File: src/rtl/snake_move_ctrl_if.sv
// Signal bundle between the snake move sequencer, the direction shift register,
// the game logic and the renderer.
interface snake_move_ctrl_if;
    logic       tick;
    logic [2:0] dir_in;
    logic       grow;
    logic       shift;
    logic [2:0] load;
    logic [5:0] pos;
    logic [2:0] out_pos;
    logic [5:0] head_x;
    logic [5:0] head_y;
    logic [6:0] length;
    logic       seg_valid;
    logic [5:0] seg_x;
    logic [5:0] seg_y;
    logic [5:0] seg_idx;
    logic       busy;
    logic       done;
    logic       self_hit;
    logic       overrun;

    modport master (
        input  tick, dir_in, grow, out_pos,
        output shift, load, pos, head_x, head_y, length,
               seg_valid, seg_x, seg_y, seg_idx, busy, done, self_hit, overrun
    );

    modport slave (
        output tick, dir_in, grow, out_pos,
        input  shift, load, pos, head_x, head_y, length,
               seg_valid, seg_x, seg_y, seg_idx, busy, done, self_hit, overrun
    );
endinterface

File: src/rtl/snake_move_ctrl.sv
// Per-tick snake sequencer: filters heading, shifts the direction register,
// advances the head, then walks the body streaming segment coordinates.
module snake_move_ctrl #(
    parameter int GRID_W   = 32,
    parameter int GRID_H   = 24,
    parameter int START_X  = 16,
    parameter int START_Y  = 12,
    parameter int INIT_LEN = 3
) (
    input  logic              clk,
    input  logic              reset,
    snake_move_ctrl_if.master bus
);
    typedef enum logic [1:0] {
        ST_IDLE  = 2'd0,
        ST_SHIFT = 2'd1,
        ST_WALK  = 2'd2,
        ST_DONE  = 2'd3
    } state_t;

    localparam logic [5:0] X_MAX   = 6'(GRID_W - 1);
    localparam logic [5:0] Y_MAX   = 6'(GRID_H - 1);
    localparam logic [6:0] LEN_MAX = 7'd64;

    state_t     state_r;
    logic       shift_r;
    logic [2:0] load_r;
    logic [5:0] pos_r;
    logic [2:0] heading_r;
    logic [5:0] head_x_r;
    logic [5:0] head_y_r;
    logic [6:0] length_r;
    logic       seg_valid_r;
    logic [5:0] seg_x_r;
    logic [5:0] seg_y_r;
    logic [5:0] seg_idx_r;
    logic       busy_r;
    logic       done_r;
    logic       self_hit_r;
    logic       overrun_r;
    logic       pend_tick_r;
    logic       pend_grow_r;
    logic       hit_acc_r;
    logic [6:0] widx_r;

    logic [2:0] heading_nxt_s;
    logic       start_s;
    logic       grow_now_s;
    logic [5:0] head_nx_s;
    logic [5:0] head_ny_s;
    logic [5:0] seg_nx_s;
    logic [5:0] seg_ny_s;

    function automatic logic [2:0] opposite(input logic [2:0] d);
        case (d)
            3'd1:    opposite = 3'd2;
            3'd2:    opposite = 3'd1;
            3'd3:    opposite = 3'd4;
            3'd4:    opposite = 3'd3;
            default: opposite = 3'd0;
        endcase
    endfunction

    // One toroidal grid step; codes outside 1..4 leave the cell unchanged.
    function automatic logic [11:0] step_xy(input logic [5:0] x, input logic [5:0] y,
                                            input logic [2:0] d);
        logic [5:0] nx;
        logic [5:0] ny;
        nx = x;
        ny = y;
        case (d)
            3'd1:    ny = (y == 6'd0)  ? Y_MAX : y - 6'd1;
            3'd2:    ny = (y == Y_MAX) ? 6'd0  : y + 6'd1;
            3'd3:    nx = (x == 6'd0)  ? X_MAX : x - 6'd1;
            3'd4:    nx = (x == X_MAX) ? 6'd0  : x + 6'd1;
            default: begin
                nx = x;
                ny = y;
            end
        endcase
        step_xy = {nx, ny};
    endfunction

    // Heading filter, acceptance terms and next head / next body coordinates.
    always_comb begin
        heading_nxt_s = heading_r;
        if ((bus.dir_in >= 3'd1) && (bus.dir_in <= 3'd4) &&
            (bus.dir_in != opposite(heading_r))) begin
            heading_nxt_s = bus.dir_in;
        end else begin
            heading_nxt_s = heading_r;
        end
        start_s    = bus.tick | pend_tick_r;
        grow_now_s = bus.grow | pend_grow_r;
        {head_nx_s, head_ny_s} = step_xy(head_x_r, head_y_r, heading_nxt_s);
        {seg_nx_s, seg_ny_s}   = step_xy(seg_x_r, seg_y_r, opposite(bus.out_pos));
    end

    // Sequencer FSM with all outputs registered.
    always_ff @(posedge clk or negedge reset) begin
        if (!reset) begin
            state_r     <= ST_IDLE;
            shift_r     <= 1'b0;
            load_r      <= 3'd0;
            pos_r       <= 6'd0;
            heading_r   <= 3'd0;
            head_x_r    <= 6'(START_X);
            head_y_r    <= 6'(START_Y);
            length_r    <= 7'(INIT_LEN);
            seg_valid_r <= 1'b0;
            seg_x_r     <= 6'd0;
            seg_y_r     <= 6'd0;
            seg_idx_r   <= 6'd0;
            busy_r      <= 1'b0;
            done_r      <= 1'b0;
            self_hit_r  <= 1'b0;
            overrun_r   <= 1'b0;
            pend_tick_r <= 1'b0;
            pend_grow_r <= 1'b0;
            hit_acc_r   <= 1'b0;
            widx_r      <= 7'd0;
        end else begin
            shift_r     <= 1'b0;
            done_r      <= 1'b0;
            pend_grow_r <= grow_now_s;
            if ((state_r != ST_IDLE) && bus.tick) begin
                if (pend_tick_r) begin
                    overrun_r <= 1'b1;
                end else begin
                    pend_tick_r <= 1'b1;
                end
            end
            case (state_r)
                ST_IDLE: begin
                    if (start_s) begin
                        // A fresh tick arriving with a pending one keeps one queued.
                        pend_tick_r <= bus.tick & pend_tick_r;
                        if (heading_nxt_s != 3'd0) begin
                            state_r    <= ST_SHIFT;
                            busy_r     <= 1'b1;
                            shift_r    <= 1'b1;
                            load_r     <= heading_nxt_s;
                            heading_r  <= heading_nxt_s;
                            head_x_r   <= head_nx_s;
                            head_y_r   <= head_ny_s;
                            self_hit_r <= 1'b0;
                            hit_acc_r  <= 1'b0;
                            if (grow_now_s) begin
                                pend_grow_r <= 1'b0;
                                if (length_r != LEN_MAX) begin
                                    length_r <= length_r + 7'd1;
                                end
                            end
                        end
                    end
                end
                ST_SHIFT: begin
                    state_r <= ST_WALK;
                    pos_r   <= 6'd0;
                    widx_r  <= 7'd0;
                end
                ST_WALK: begin
                    if (widx_r == length_r) begin
                        state_r     <= ST_DONE;
                        seg_valid_r <= 1'b0;
                        done_r      <= 1'b1;
                        self_hit_r  <= hit_acc_r;
                    end else begin
                        seg_valid_r <= 1'b1;
                        seg_idx_r   <= widx_r[5:0];
                        widx_r      <= widx_r + 7'd1;
                        pos_r       <= (pos_r == 6'd63) ? 6'd63 : pos_r + 6'd1;
                        if (widx_r == 7'd0) begin
                            seg_x_r <= head_x_r;
                            seg_y_r <= head_y_r;
                        end else begin
                            seg_x_r <= seg_nx_s;
                            seg_y_r <= seg_ny_s;
                            // out_pos here is the direction read for the previous index.
                            if ((opposite(bus.out_pos) != 3'd0) &&
                                (seg_nx_s == head_x_r) && (seg_ny_s == head_y_r)) begin
                                hit_acc_r <= 1'b1;
                            end
                        end
                    end
                end
                ST_DONE: begin
                    state_r <= ST_IDLE;
                    busy_r  <= 1'b0;
                end
                default: begin
                    state_r <= ST_IDLE;
                    busy_r  <= 1'b0;
                end
            endcase
        end
    end

    assign bus.shift     = shift_r;
    assign bus.load      = load_r;
    assign bus.pos       = pos_r;
    assign bus.head_x    = head_x_r;
    assign bus.head_y    = head_y_r;
    assign bus.length    = length_r;
    assign bus.seg_valid = seg_valid_r;
    assign bus.seg_x     = seg_x_r;
    assign bus.seg_y     = seg_y_r;
    assign bus.seg_idx   = seg_idx_r;
    assign bus.busy      = busy_r;
    assign bus.done      = done_r;
    assign bus.self_hit  = self_hit_r;
    assign bus.overrun   = overrun_r;
endmodule
File: src/flat_wrapper.sv
// flat-port wrapper written by rule: the top's interface ports become plain ports
module snake_move_ctrl_flat 
#(
    parameter int GRID_W   = 32,
    parameter int GRID_H   = 24,
    parameter int START_X  = 16,
    parameter int START_Y  = 12,
    parameter int INIT_LEN = 3
)
  (clk, reset, bus_tick, bus_dir_in, bus_grow, bus_out_pos, bus_shift, bus_load, bus_pos, bus_head_x, bus_head_y, bus_length, bus_seg_valid, bus_seg_x, bus_seg_y, bus_seg_idx, bus_busy, bus_done, bus_self_hit, bus_overrun);
  snake_move_ctrl_if bus_i ();
  input  logic clk;
  input  logic reset;
  input wire logic [$bits(bus_i.tick)-1:0] bus_tick;
  input wire logic [$bits(bus_i.dir_in)-1:0] bus_dir_in;
  input wire logic [$bits(bus_i.grow)-1:0] bus_grow;
  input wire logic [$bits(bus_i.out_pos)-1:0] bus_out_pos;
  output wire logic [$bits(bus_i.shift)-1:0] bus_shift;
  output wire logic [$bits(bus_i.load)-1:0] bus_load;
  output wire logic [$bits(bus_i.pos)-1:0] bus_pos;
  output wire logic [$bits(bus_i.head_x)-1:0] bus_head_x;
  output wire logic [$bits(bus_i.head_y)-1:0] bus_head_y;
  output wire logic [$bits(bus_i.length)-1:0] bus_length;
  output wire logic [$bits(bus_i.seg_valid)-1:0] bus_seg_valid;
  output wire logic [$bits(bus_i.seg_x)-1:0] bus_seg_x;
  output wire logic [$bits(bus_i.seg_y)-1:0] bus_seg_y;
  output wire logic [$bits(bus_i.seg_idx)-1:0] bus_seg_idx;
  output wire logic [$bits(bus_i.busy)-1:0] bus_busy;
  output wire logic [$bits(bus_i.done)-1:0] bus_done;
  output wire logic [$bits(bus_i.self_hit)-1:0] bus_self_hit;
  output wire logic [$bits(bus_i.overrun)-1:0] bus_overrun;
  assign bus_i.tick = bus_tick;
  assign bus_i.dir_in = bus_dir_in;
  assign bus_i.grow = bus_grow;
  assign bus_i.out_pos = bus_out_pos;
  assign bus_shift = bus_i.shift;
  assign bus_load = bus_i.load;
  assign bus_pos = bus_i.pos;
  assign bus_head_x = bus_i.head_x;
  assign bus_head_y = bus_i.head_y;
  assign bus_length = bus_i.length;
  assign bus_seg_valid = bus_i.seg_valid;
  assign bus_seg_x = bus_i.seg_x;
  assign bus_seg_y = bus_i.seg_y;
  assign bus_seg_idx = bus_i.seg_idx;
  assign bus_busy = bus_i.busy;
  assign bus_done = bus_i.done;
  assign bus_self_hit = bus_i.self_hit;
  assign bus_overrun = bus_i.overrun;
  snake_move_ctrl #(.GRID_W(GRID_W), .GRID_H(GRID_H), .START_X(START_X), .START_Y(START_Y), .INIT_LEN(INIT_LEN)) u_core (.clk(clk), .reset(reset), .bus(bus_i));
endmodule
File: config.mk
export PLATFORM = ihp-sg13g2
export DESIGN_NAME = snake_move_ctrl_flat
export DESIGN_NICKNAME = d
export VERILOG_FILES = /design/src/rtl/snake_move_ctrl_if.sv /design/src/rtl/snake_move_ctrl.sv /design/src/flat_wrapper.sv
export SDC_FILE = /design/constraint.sdc
export NUM_CORES = 1
export LEC_CHECK = 0
export ABC_AREA = 1
export BUFFER_PORTS_ARGS = -buffer_cell sg13g2_buf_2
export CORE_MARGIN = 30
export CORE_UTILIZATION = 58
export DETAILED_ROUTE_END_ITERATION = 8
export HOLD_SLACK_MARGIN = 0.03
export PLACE_DENSITY = 0.83
export SYNTH_ARGS = -nofsm -noshare
export SYNTH_HDL_FRONTEND = slang
export SYNTH_SLANG_ARGS = --single-unit
File: constraint.sdc
create_clock -name clk -period 1.83 [get_ports clk]
set_input_delay 0.0915 -clock clk [delete_from_list [all_inputs] [get_ports clk]]
set_output_delay 0.0915 -clock clk [all_outputs]
set_load 0.005 [all_outputs]
**After elaboration in Yosys (flattened, before gate mapping)**

Index checks and enable logic that the tools add are counted.

- Add/subtract/negate cells: 11
- $mul: 0
- Div/mod/pow operators: 0
- $lt $le $gt $ge: 2
- Equal/unequal tests: 35
- Shift-type cells: 0
- Multiplexer cells: 52
- Bitwise logic cells: 4
- Reductions and logical operators: 30

Operators with widths:

| operator | count |
|---|---|
| $mux W6 | 12 |
| $pmux W6 S2 | 5 |
| $add A6 B1 Y6 const B | 5 |
| $eq A3 B2 Y1 const B | 8 |
| $eq A6 B5 Y1 const B | 4 |
| $logic_not A6 Y1 | 4 |
| $pmux W3 S4 | 2 |
| $sub A6 B1 Y6 const B | 4 |
| $mux W1 | 20 |
| $add A7 B1 Y7 const B | 2 |
| $pmux W7 S2 | 1 |
| $eq A3 B1 Y1 const B | 4 |
| $eq A3 B3 Y1 const B | 4 |
| $eq A6 B6 Y1 | 2 |
| $mux W3 | 4 |
| $reduce_and A4 Y1 | 3 |
| $reduce_bool A2 Y1 | 6 |
| $reduce_and A3 Y1 | 3 |
| $ne A2 B1 Y1 const B | 4 |
| $pmux W2 S4 | 1 |
| $eq A7 B7 Y1 | 1 |
| $logic_not A7 Y1 | 1 |
| $mux W7 | 1 |
| $ne A7 B7 Y1 const B | 1 |
| 18 further kinds | 32 |

- Register bits after elaboration: 64
- Latch bits: 0
- RAM bits: 0
- ROM bits: 0
- Input bits: 10
- Output and inout bits: 52
- Word-level logic and storage cells: 153
- Memories: 0

**Longest topological paths before layout**

Gate-level depths: netlist (run 1).

- Depth after elaboration: 12
- Mapped depth: 18

**Least setup slack after synthesis (run 1)**

Ideal clock, no wire load.

- Path kind: register to register
- From: reg, netlist name u_core.bus.load[2]
- To: reg u_core.head_y_r[2], in the netlist u_core.bus.head_y[2]
- Setup time: 0.123 ns
- Arrival time: 1.406 ns
- Slack: 0.301 ns
- Cell stages (with the launch flop): 17
- Path buffers: 2
- Clock period less this slack: 1.529 ns
- Cells stage by stage: dfrbpq_1 inv_2 nand2_2 nand3_1 nand2_2 nand3_1 nand2_2 nand3_1 nand2_2 inv_1 nand2_2 nand3_1 buf_4 nor3_2 buf_4 nand2_1 xnor2_1

RTL lines:

| what | RTL line | text |
|---|---|---|
| end signal: assignment | snake_move_ctrl.sv:108 | `head_y_r <= 6'(START_Y);` |
| end signal: assignment | snake_move_ctrl.sv:145 | `head_y_r <= head_ny_s;` |
| end: declaration | snake_move_ctrl.sv:31 | `logic [5:0] head_y_r;` |

==> results.ini, run 1 <==
[drt]
drc_errors = 0
wl_per_cell_um = 22.6
routed_wirelength_mm = 14.1
drtPass1Iterations = 5
vias_per_cell = 6.07
via_count = 3787
drt_iter0_drc = 273
ant_nets = 0

[setup_path]
critPathRequiredTime_ns = 2.04
crit_path_start_kind = flip-flop
worstRegToRegCells = 16
path_class = flip-flop to flip-flop
reg2reg_slack_ns = 0.08
r2r-start = u_core.bus.load[0]
cp_max_fo = 5
critical_path.startpoint = u_core.bus.load[0]
critPathArrivalTime_ns = 1.96
crit_end = u_core.bus.head_y[2]
r2r-end = u_core.bus.head_y[2]
crit_path_end_kind = flip-flop

[floorplanning]
die_x_um = 170
start_util = 0.587
num_io_pins = 62
num_rows = 29
die-area_mm2 = 0.0289
n_tap_cell = 0
core_area_mm2 = 0.0120
die_h_um = 170

[global_route]
grt_pass1_vias = 3558
metal2_usage = 0.179
antenna_found_initial = 0
grt_usage = 0.0669
busiest_layer = Metal2
grt_util_metal4 = 0.00155
grtUsagemetal3 = 0.0963
grt_pass1_wl_mm = 22.3
grt_max_degree = 17
overflow = 0

[job]
max-cap-violations = 0

[layout]
area_growth_pct = 16.8
n_fill_cell = 588
fin_nets = 636
antenna_cells = 0
drive_gt1_frac = 0.176
stdcell_count = 624

[placed_design]
numPortBuffers = 61
routabilityCongestion = 0.495
dp_cells = 593
dp_hpwl_mm = 11.2

[clock_network]
clock_latency_ns = 0.33
tritoncts = built
cts_buffers = 17
root_buffer = buf_4
clockBufferDepth = 2
clkTransAtPathRegs_ns = 0.03
cts_sinks = 64
htreeDepth = 4

[pwr]
p_per_area_mw_per_mm2 = 779
ir_drop_uv = 10600
power.total_mw = 6.40
p_leak_nw = 286

[synth]
netlist_top_cells_area = dfrbpq_1, nand2_1, inv_1, nor2_1, xnor2_1
ys_types = 28
yosysTopAreaCell = dfrbpq_1
avgSynthCellArea_um2 = 13.5
synth_common_cells = nand2_1, inv_1, dfrbpq_1, nor2_1, o21ai_1
synth_area_mm2 = 0.00704
yosysMostFrequentCell = nand2_1
synth-seq-cells = 64
synth_fp_nets = 530
synthCells = 520
synth_seq_area_share = 0.446
yosysTopAreaCellShare = 0.446
yosysWarnings = 1
synth_flop_cell = dfrbpq_1

[timing]
maxSlewHeadroom = 0.880
drv_slew = 0
max_freq_mhz = 571
drv_fanout = 1
worst_pin_slew_ns = 0.300
fin_crit_ns = 1.75
finClkSkew_ns = 0.00241
finalSetupViolCount = 0
finalHoldViolations = 0
period_share = 0.957

[hold_path]
hp-class = input pin to flip-flop

[status]
status = complete, but fails checks
violations = fanout limit

[worst max-delay path: stages, from the launching register on]
cell	delay [ns]
dfrbpq_2	0.21
inv_2	0.05
nand2_2	0.04
nand4_1	0.11
nand2_1	0.08
nand3_1	0.14
nand2_2	0.07
nand3_1	0.10
nand2_2	0.08
nor2_2	0.06
nand2_2	0.05
nand3_1	0.12
buf_1	0.11
nor3_2	0.14
buf_2	0.12
nand2_1	0.06
xnor2_1	0.10
[stage by stage]
stage	TNS (ns)	utilization	cell area, um^2	hold WS (ns)	setup WS, ns
after detailed placement	-0.0485	0.639	7660	0.283	-0.0130
after floorplan	0	-	7040	0.189	0.301
after global routing	-0.172	0.685	8220	0.134	-0.0390
after CTS	0	0.677	8120	0.113	0.00721
final	0	0.685	8220	0.130	0.0788
after global placement	0	0.639	7660	0.280	0.131
[final cells by class]
type | count | area, um^2 | area share
sequential | 64 | 3140 | 0.382
timing repair buffer | 98 | 871 | 0.106
inverter | 74 | 417 | 0.0508
multi-input combinational | 371 | 3400 | 0.413
clock buffer | 17 | 392 | 0.0477
[placed cells by master (no fill, tap or decap), types with 2 or more instances in the layout]
master	synthesis	routed
nand2_1	103	103
inv_1	68	68
buf_2	0	64
dfrbpq_1	64	61
nor2_1	50	50
o21ai_1	38	38
a21oi_1	35	35
nand3_1	33	33
buf_1	9	30
xnor2_1	24	24
nor3_1	20	19
buf_8	0	17
a22oi_1	14	14
nand2_2	10	10
nand4_1	8	8
nand2b_1	7	7
xor2_1	7	7
inv_2	5	5
nor2_2	4	4
nor4_1	4	4
nor2b_1	3	3
nor3_2	2	3
a21o_1	3	3
dlygate4sd3_1	0	3
dfrbpq_2	0	3
nand3b_1	2	2
[how the worst min path moves through the flow]
stage / slack (ns) / cells past startpoint / end / startpoint
2_1_floorplan: 0.19 / 0 / u_core.bus.busy / reset
3_3_place_gp: 0.28 / 2 / u_core.hit_acc_r / u_core.hit_acc_r
3_5_place_dp: 0.28 / 2 / u_core.hit_acc_r / u_core.hit_acc_r
4_1_cts: 0.11 / 5 / u_core.bus.load[0] / bus_dir_in[0]
5_1_grt: 0.13 / 5 / u_core.bus.load[0] / bus_dir_in[0]
6_report: 0.13 / 5 / u_core.bus.load[0] / bus_dir_in[0]
[state kept, by name, indices dropped and copies added (netlist names), 6 cells and up]
signal              flops
u_core.bus.length       7
u_core.widx_r           7
u_core.bus.head_x       6
u_core.bus.head_y       6
u_core.bus.pos          6
u_core.bus.seg_idx      6
u_core.bus.seg_x        6
u_core.bus.seg_y        6
[power breakdown]
part / internal (mW) / switching, mW
Clock: 0.657 / 0.373
Sequential: 2.63 / 0.352
Combinational: 0.972 / 1.42
[routing by layer]
metal / routed length [um] / share of wire
Metal2: 7710 / 0.55
Metal3: 5550 / 0.39
Metal4: 790 / 0.056
Metal5: 24 / 0.0017
[timing repair]
action | CTS | global route
endpoints found under the setup margin | 6 | 20
hold buffers | 3 | 0
setup buffers | 2 | 9
hold endpoints to repair | 5 | 0
gates resized for setup | 1 | 7
pin swaps | 1 | 2
[cells by family (layout without fill, tap and decap cells)]
kind of cell | after synthesis | count (layout) | share of synthesized area
AOI/OAI and AO/OA | 91 | 91 | 0.123
xor gates and xnor gates | 31 | 31 | 0.0640
buffers and inverters | 85 | 189 | 0.0727
DFF | 64 | 64 | 0.446
muxes | 1 | 1 | 0.00258
and+or+nand+nor | 248 | 248 | 0.292
(Power assumes the default switching activity.)
==> inputs of run 2 (changes only) <==
--- a/config.mk
+++ b/config.mk
@@ -5,10 +5,10 @@
 export SDC_FILE = /design/constraint.sdc
 export NUM_CORES = 1
 export LEC_CHECK = 0
-export ABC_AREA = 1
 export BUFFER_PORTS_ARGS = -buffer_cell sg13g2_buf_2
 export CORE_MARGIN = 30
-export CORE_UTILIZATION = 58
+export CORE_UTILIZATION = 59
+export CTS_BUF_LIST = sg13g2_buf_8
 export DETAILED_ROUTE_END_ITERATION = 8
 export HOLD_SLACK_MARGIN = 0.03
 export PLACE_DENSITY = 0.83
==> run 2 against run 1 <==
Compared with the run above: register-to-register slack better by 0.08 ns; count of clock-buffer cells in the layout unchanged; the run still ends with fanout limit unresolved; critical path type unchanged; sequential power down 3%; cell area up 6.4%; die area up 6.6%; fmax up 5.0%; global-route usage up 0.45 points; combinational power up 4%; non-clock buffer count up 12.
==> results.ini, run 2 <==
[status]
status = complete, but fails checks
violations = fanout limit

[drt]
drtPass1Iterations = 4  ; -1
wl_per_cell_um = 26.2  ; +16%
drc_errors = 0  ; unchanged
via_count = 4177  ; +10%
vias_per_cell = 6.75  ; +11%
routed_wirelength_mm = 16.2  ; +15%
ant_nets = 0  ; unchanged
drt_iter0_drc = 277  ; +1.5%

[synth]
synth_flop_cell = dfrbpq_1
synth-seq-cells = 64  ; unchanged
synth_xor_area_frac = 0.0846  ; +0.0206
netlist_top_cells_area = dfrbpq_1, xnor2_1, o21ai_1, a21oi_1, nor2_1
synth_fp_nets = 547  ; +3.2%
synthCells = 537  ; +3.3%
avgSynthCellArea_um2 = 14.7  ; +8.7%
yosysWarnings = 1  ; unchanged
synth_seq_area_share = 0.397  ; -0.0485
synth_compound_area_frac = 0.161  ; +0.0374
synth_comb_area_leader = simple AND/OR/NAND/NOR gates
yosys.area_share.simple = 0.252  ; -0.0398
muxShareOfSynthArea = 0.0253  ; +0.0227
synth_area_mm2 = 0.00790  ; +12%
ys_types = 35  ; +25%
yosysTopAreaCellShare = 0.397  ; -0.0485
yosysTopAreaCell = dfrbpq_1
synth_common_cells = dfrbpq_1, o21ai_1, nor2_1, a21oi_1, nand2_1
yosysMostFrequentCell = dfrbpq_1

[pwr]
comb_power_share = 0.386  ; +0.013
ir_drop_uv = 12900  ; +22%
p_per_area_mw_per_mm2 = 735  ; -5.6%
power.total_mw = 6.43  ; +0.48%
p_leak_nw = 320  ; +12%
clockPowerShare = 0.164  ; +0.003
p_sw_mw = 2.17  ; +1.5%
switching_share = 0.338  ; +0.00343
seqPwrFrac = 0.450  ; -0.016
internal-power_mw = 4.26  ; about the same

[hold_path]
hp-class = input pin to flip-flop

[global_route]
antenna_found_initial = 0  ; unchanged
overflow = 0  ; unchanged
grt_usage = 0.0715  ; +0.00453
grt_pass1_wl_mm = 25.9  ; +16%
grt_pass1_vias = 3899  ; +9.6%
grt_max_degree = 17  ; unchanged

[clock_network]
cts_buffers = 17  ; unchanged
tritoncts = built
cts_setup_buffers = 0  ; -2
htreeDepth = 4  ; unchanged
clkTransAtPathRegs_ns = 0.03  ; about the same
clockBufferDepth = 2  ; unchanged
cts_sinks = 64  ; unchanged
clock_latency_ns = 0.22  ; -0.11 ns
post_cts_resized = 0  ; -1
root_buffer = buf_8
cts_hold_buffers = 0  ; -3

[timing]
finClkSkew_ns = 0.00326  ; +0.000851 ns
finalSetupTns_ns = 0  ; unchanged
period_share = 0.911  ; -0.0457
finalSetupViolCount = 0  ; unchanged
hold-worst-slack_ns = 0.0715  ; -0.0582 ns
drv_slew = 0  ; unchanged
maxSlewHeadroom = 0.852  ; -0.0289
rsz0062_at_grt = no
drv_fanout = 1  ; unchanged
fin_ws_ns = 0.162  ; +0.0836 ns
finalHoldViolations = 0  ; unchanged
worst_pin_slew_ns = 0.372  ; +0.0725 ns
max_freq_mhz = 600  ; +5.0%
fin_crit_ns = 1.67  ; -0.0836 ns

[floorplanning]
die-area_mm2 = 0.0309  ; +6.6%
die_h_um = 176  ; +3.3%
start_util = 0.604  ; +0.0179
die_x_um = 176  ; +3.3%
n_tap_cell = 0  ; unchanged
num_io_pins = 62  ; unchanged
num_rows = 30  ; +3.4%
core_area_mm2 = 0.0131  ; +8.9%

[layout]
drive_gt1_frac = 0.141  ; -0.0357
area_growth_pct = 10.8
antenna_cells = 0  ; unchanged
layout.cells.most_common = dfrbpq_1
fin_nets = 631  ; -0.79%
final_cell_mix = dfrbpq_1, buf_2, buf_1, o21ai_1, nor2_1
final_core_util = 0.669  ; -0.0155

[placed_design]
dp_hpwl_mm = 12.9  ; +15%
routabilityCongestion = 0.526  ; +6.3%
numPortBuffers = 61  ; unchanged
pre_cts_slack_ns = 0.234  ; +0.247 ns

[setup_path]
crit_path_start_kind = flip-flop
critPathArrivalTime_ns = 1.77  ; -0.19 ns
path_class = flip-flop to flip-flop
critPathRequiredTime_ns = 1.93  ; -0.11 ns
crit_path_end_kind = flip-flop
cp_max_fo = 7  ; +2

[job]
max-cap-violations = 0  ; unchanged

-- run 2: cells by family after synthesis --
kind of cell	after synthesis
and+or+nand+nor	218
AOI/OAI and AO/OA	123
buffers and inverters	75
DFF	64
xor gates and xnor gates	46
muxes	11
-- run 2: final timing paths --
check / startpoint / to / slack, ns / cells after the start
max reg2reg: u_core.state_r[1] / u_core.bus.head_y[3] / 0.16 / 7
max in group asynchronous: reset / u_core.bus.seg_idx[2] / 1.12 / 4
min reg2reg: u_core.bus.overrun / u_core.bus.overrun / 0.28 / 2
min: bus_tick / u_core.bus.overrun / 0.07 / 3
max: u_core.state_r[1] / u_core.bus.head_y[3] / 0.16 / 7
min in group asynchronous: reset / u_core.bus.seg_y[0] / 0.27 / 2
-- run 2: per-layer routing --
layer / track usage / wire length [um]
Metal5: 0 / 0
Metal4: 0.000865 / 880
Metal3: 0.105 / 6820
Metal2: 0.190 / 8540
-- run 2: power by group through the flow --
stage                     Clock (mW)  Combinational, mW  Sequential (mW)
final                           1.06               2.48             2.89
after floorplan                    0               1.87             2.73
after global routing            1.13               2.76             2.95
after global placement             0               2.39             2.89
after CTS                       1.07               2.49             2.89
after detailed placement           0               2.47             2.91
-- run 2: final cells by class --
cell class / instances / area, um^2
fill: 653 / 4320
multi-input combinational: 398 / 4130
sequential: 64 / 3140
timing repair buffer: 110 / 920
clock buffer: 17 / 401
inverter: 30 / 163
-- run 2: stage by stage --
stage               instance area [um^2]  cells
floorplan                           7900    537
global placement                    8340    602
detailed placement                  8340    602
CTS                                 8750    619
global route                        8750    619
finish                              8750    619
-- run 2: critical path: stages, from the launching register on --
cell	delay, ns
dfrbpq_1	0.22
nor2_1	0.19
nor2b_1	0.15
nand2_1	0.18
nor3_1	0.23
o21ai_1	0.26
a21oi_1	0.15
mux2_1	0.18
==> inputs of run 3 (changes only) <==
--- a/config.mk
+++ b/config.mk
@@ -11,6 +11,7 @@
 export CTS_BUF_LIST = sg13g2_buf_8
 export DETAILED_ROUTE_END_ITERATION = 8
 export HOLD_SLACK_MARGIN = 0.03
+export MAX_ROUTING_LAYER = Metal4
 export PLACE_DENSITY = 0.83
 export SYNTH_ARGS = -nofsm -noshare
 export SYNTH_HDL_FRONTEND = slang
==> run 3 against run 2 <==
Compared with the run above: the run still ends with fanout limit unresolved; cell area unchanged; first-iteration DRC count increased by 13%; combinational power about the same; largest cell class unchanged; largest power group unchanged; highest routed layer unchanged.
==> results.ini, run 3 (synthesis results as in run 2) <==
[floorplanning]
num_io_pins = 62  ; unchanged
die-area_mm2 = 0.0309  ; unchanged
num_rows = 30  ; unchanged
die_h_um = 176  ; unchanged
core_area_mm2 = 0.0131  ; unchanged
start_util = 0.604  ; unchanged
die_x_um = 176  ; unchanged
n_tap_cell = 0  ; unchanged

[setup_path]
slowest_stage = o21ai_1
crit_path_start_kind = flip-flop
worstRegToRegCells = 7  ; unchanged
crit_chain = nor2_1 > nor2b_1 > nand2_1 > nor3_1 > o21ai_1 > a21oi_1 > mux2_1
crit_path_end_kind = flip-flop
critPathBufInv = 0  ; unchanged
critPathArrivalTime_ns = 1.78  ; about the same
path_delay_family = simple AND/OR/NAND/NOR gates
r2r-start = u_core.state_r[1]
critPathRequiredTime_ns = 1.93  ; about the same
reg2reg_slack_ns = 0.15  ; about the same
r2r-end = u_core.bus.head_y[3]
path_class = flip-flop to flip-flop
cpPeakStageDelay_ns = 0.26  ; about the same
cp_max_fo = 7  ; unchanged

[clock_network]
cts_buffers = 17  ; unchanged
htreeDepth = 4  ; unchanged
cts_hold_buffers = 0  ; unchanged
clkTransAtPathRegs_ns = 0.03  ; about the same
clock_latency_ns = 0.22  ; about the same
root_buffer = buf_8
cts_sinks = 64  ; unchanged
tritoncts = built
cts_setup_buffers = 0  ; unchanged
clockBufferDepth = 2  ; unchanged
post_cts_resized = 0  ; unchanged

[timing]
drv_fanout = 1  ; unchanged
rsz0062_at_grt = no
finalSetupTns_ns = 0  ; unchanged
period_share = 0.916  ; +0.00453
finalHoldViolations = 0  ; unchanged
maxSlewHeadroom = 0.850  ; -0.00102
worst_pin_slew_ns = 0.375  ; +0.00256 ns
max_freq_mhz = 597  ; -0.49%
drv_slew = 0  ; unchanged
fin_crit_ns = 1.68  ; +0.00829 ns
finalSetupViolCount = 0  ; unchanged
finClkSkew_ns = 0.00313  ; -0.000131 ns

[hold_path]
hp-class = input pin to flip-flop
hp-start = bus_tick
min_path_cells = 3  ; unchanged
hold_path_end = u_core.bus.overrun

[status]
violations = fanout limit
status = complete, but fails checks

[drt]
drt_iter0_drc = 312  ; +13%
routed_wirelength_mm = 16.2  ; -0.25%
vias_per_cell = 6.74  ; -0.14%
drc_errors = 0  ; unchanged
ant_nets = 0  ; unchanged
via_count = 4171  ; -0.14%
wl_per_cell_um = 26.2  ; -0.25%
drtPass1Iterations = 4  ; unchanged

[layout]
final_cell_mix = dfrbpq_1, buf_2, buf_1, o21ai_1, nor2_1
fin_nets = 631  ; unchanged
antenna_cells = 0  ; unchanged
area_growth_pct = 10.8  ; unchanged
layout.cells.most_common = dfrbpq_1
drive_gt1_frac = 0.141  ; unchanged

[placed_design]
dp_hpwl_mm = 12.9  ; unchanged
numPortBuffers = 61  ; unchanged
routabilityCongestion = 0.652  ; +24%

[pwr]
p_leak_nw = 320  ; unchanged
ir_drop_uv = 12900  ; +0.40%
power.total_mw = 6.44  ; +0.17%
p_per_area_mw_per_mm2 = 737  ; +0.17%

[global_route]
overflow = 0  ; unchanged
antenna_found_initial = 0  ; unchanged
grt_max_degree = 17  ; unchanged
grt_pass1_wl_mm = 26.0  ; +0.39%
grt_pass1_vias = 3908  ; +0.23%
grt_usage = 0.0989  ; +0.0275

[job]
max-cap-violations = 0  ; unchanged

[run 3: cell counts in the layout (fill, tap and decap cells not counted)]
Identical to the previous run, type by type.
[run 3: routing by layer]
| metal | track usage | up-vias | wire length [um] |
|---|---|---|---|
| Metal5 | - | - | 0 |
| Metal4 | 0.000721 | 0 | 793 |
| Metal2 | 0.190 | 1918 | 8670 |
| Metal3 | 0.104 | 172 | 6740 |
| Metal1 | - | 2081 | - |
[run 3: worst max-delay path by stage]
stage | depth (start not counted) | startpoint | to | slack, ns
6_report | 7 | u_core.state_r[1] | u_core.bus.head_y[3] | 0.15
5_1_grt | 7 | u_core.state_r[1] | u_core.bus.head_y[3] | 0.02
4_1_cts | 7 | u_core.state_r[1] | u_core.bus.head_y[3] | 0.22
3_5_place_dp | 7 | u_core.state_r[1] | u_core.bus.head_y[3] | 0.23
3_3_place_gp | 9 | u_core.bus.load[0] | u_core.bus.head_x[4] | 0.31
2_1_floorplan | 8 | u_core.bus.seg_y[0] | u_core.hit_acc_r | 0.43
[run 3: area by class of cell]
cell class | count | area (um^2)
Sequential cell | 64 | 3140
Timing Repair Buffer | 110 | 920
Inverter | 30 | 163
Clock buffer | 17 | 401
Multi-Input combinational cell | 398 | 4130
Fill cell | 653 | 4320
[run 3: tightest hold or removal path: stages]
cell     delay [ns]
buf_2          0.06
nand2_1        0.05
o21ai_1        0.05
[run 3: per-stage QoR]
stage	hold WS, ns	area [um^2]	instances	setup slack (ns)	utilization
finish	0.0724	8750	619	0.154	0.669
global route	0.0538	8750	619	0.0209	0.669
CTS	0.0585	8750	619	0.219	0.669
detailed placement	0.276	8340	602	0.234	0.639
global placement	0.282	8340	602	0.313	0.639
floorplan	0.189	7900	537	0.428	-
[run 3: power breakdown]
group,switching [mW],internal (mW)
combinational,1.44,1.05
clock,0.387,0.674
sequential,0.356,2.54
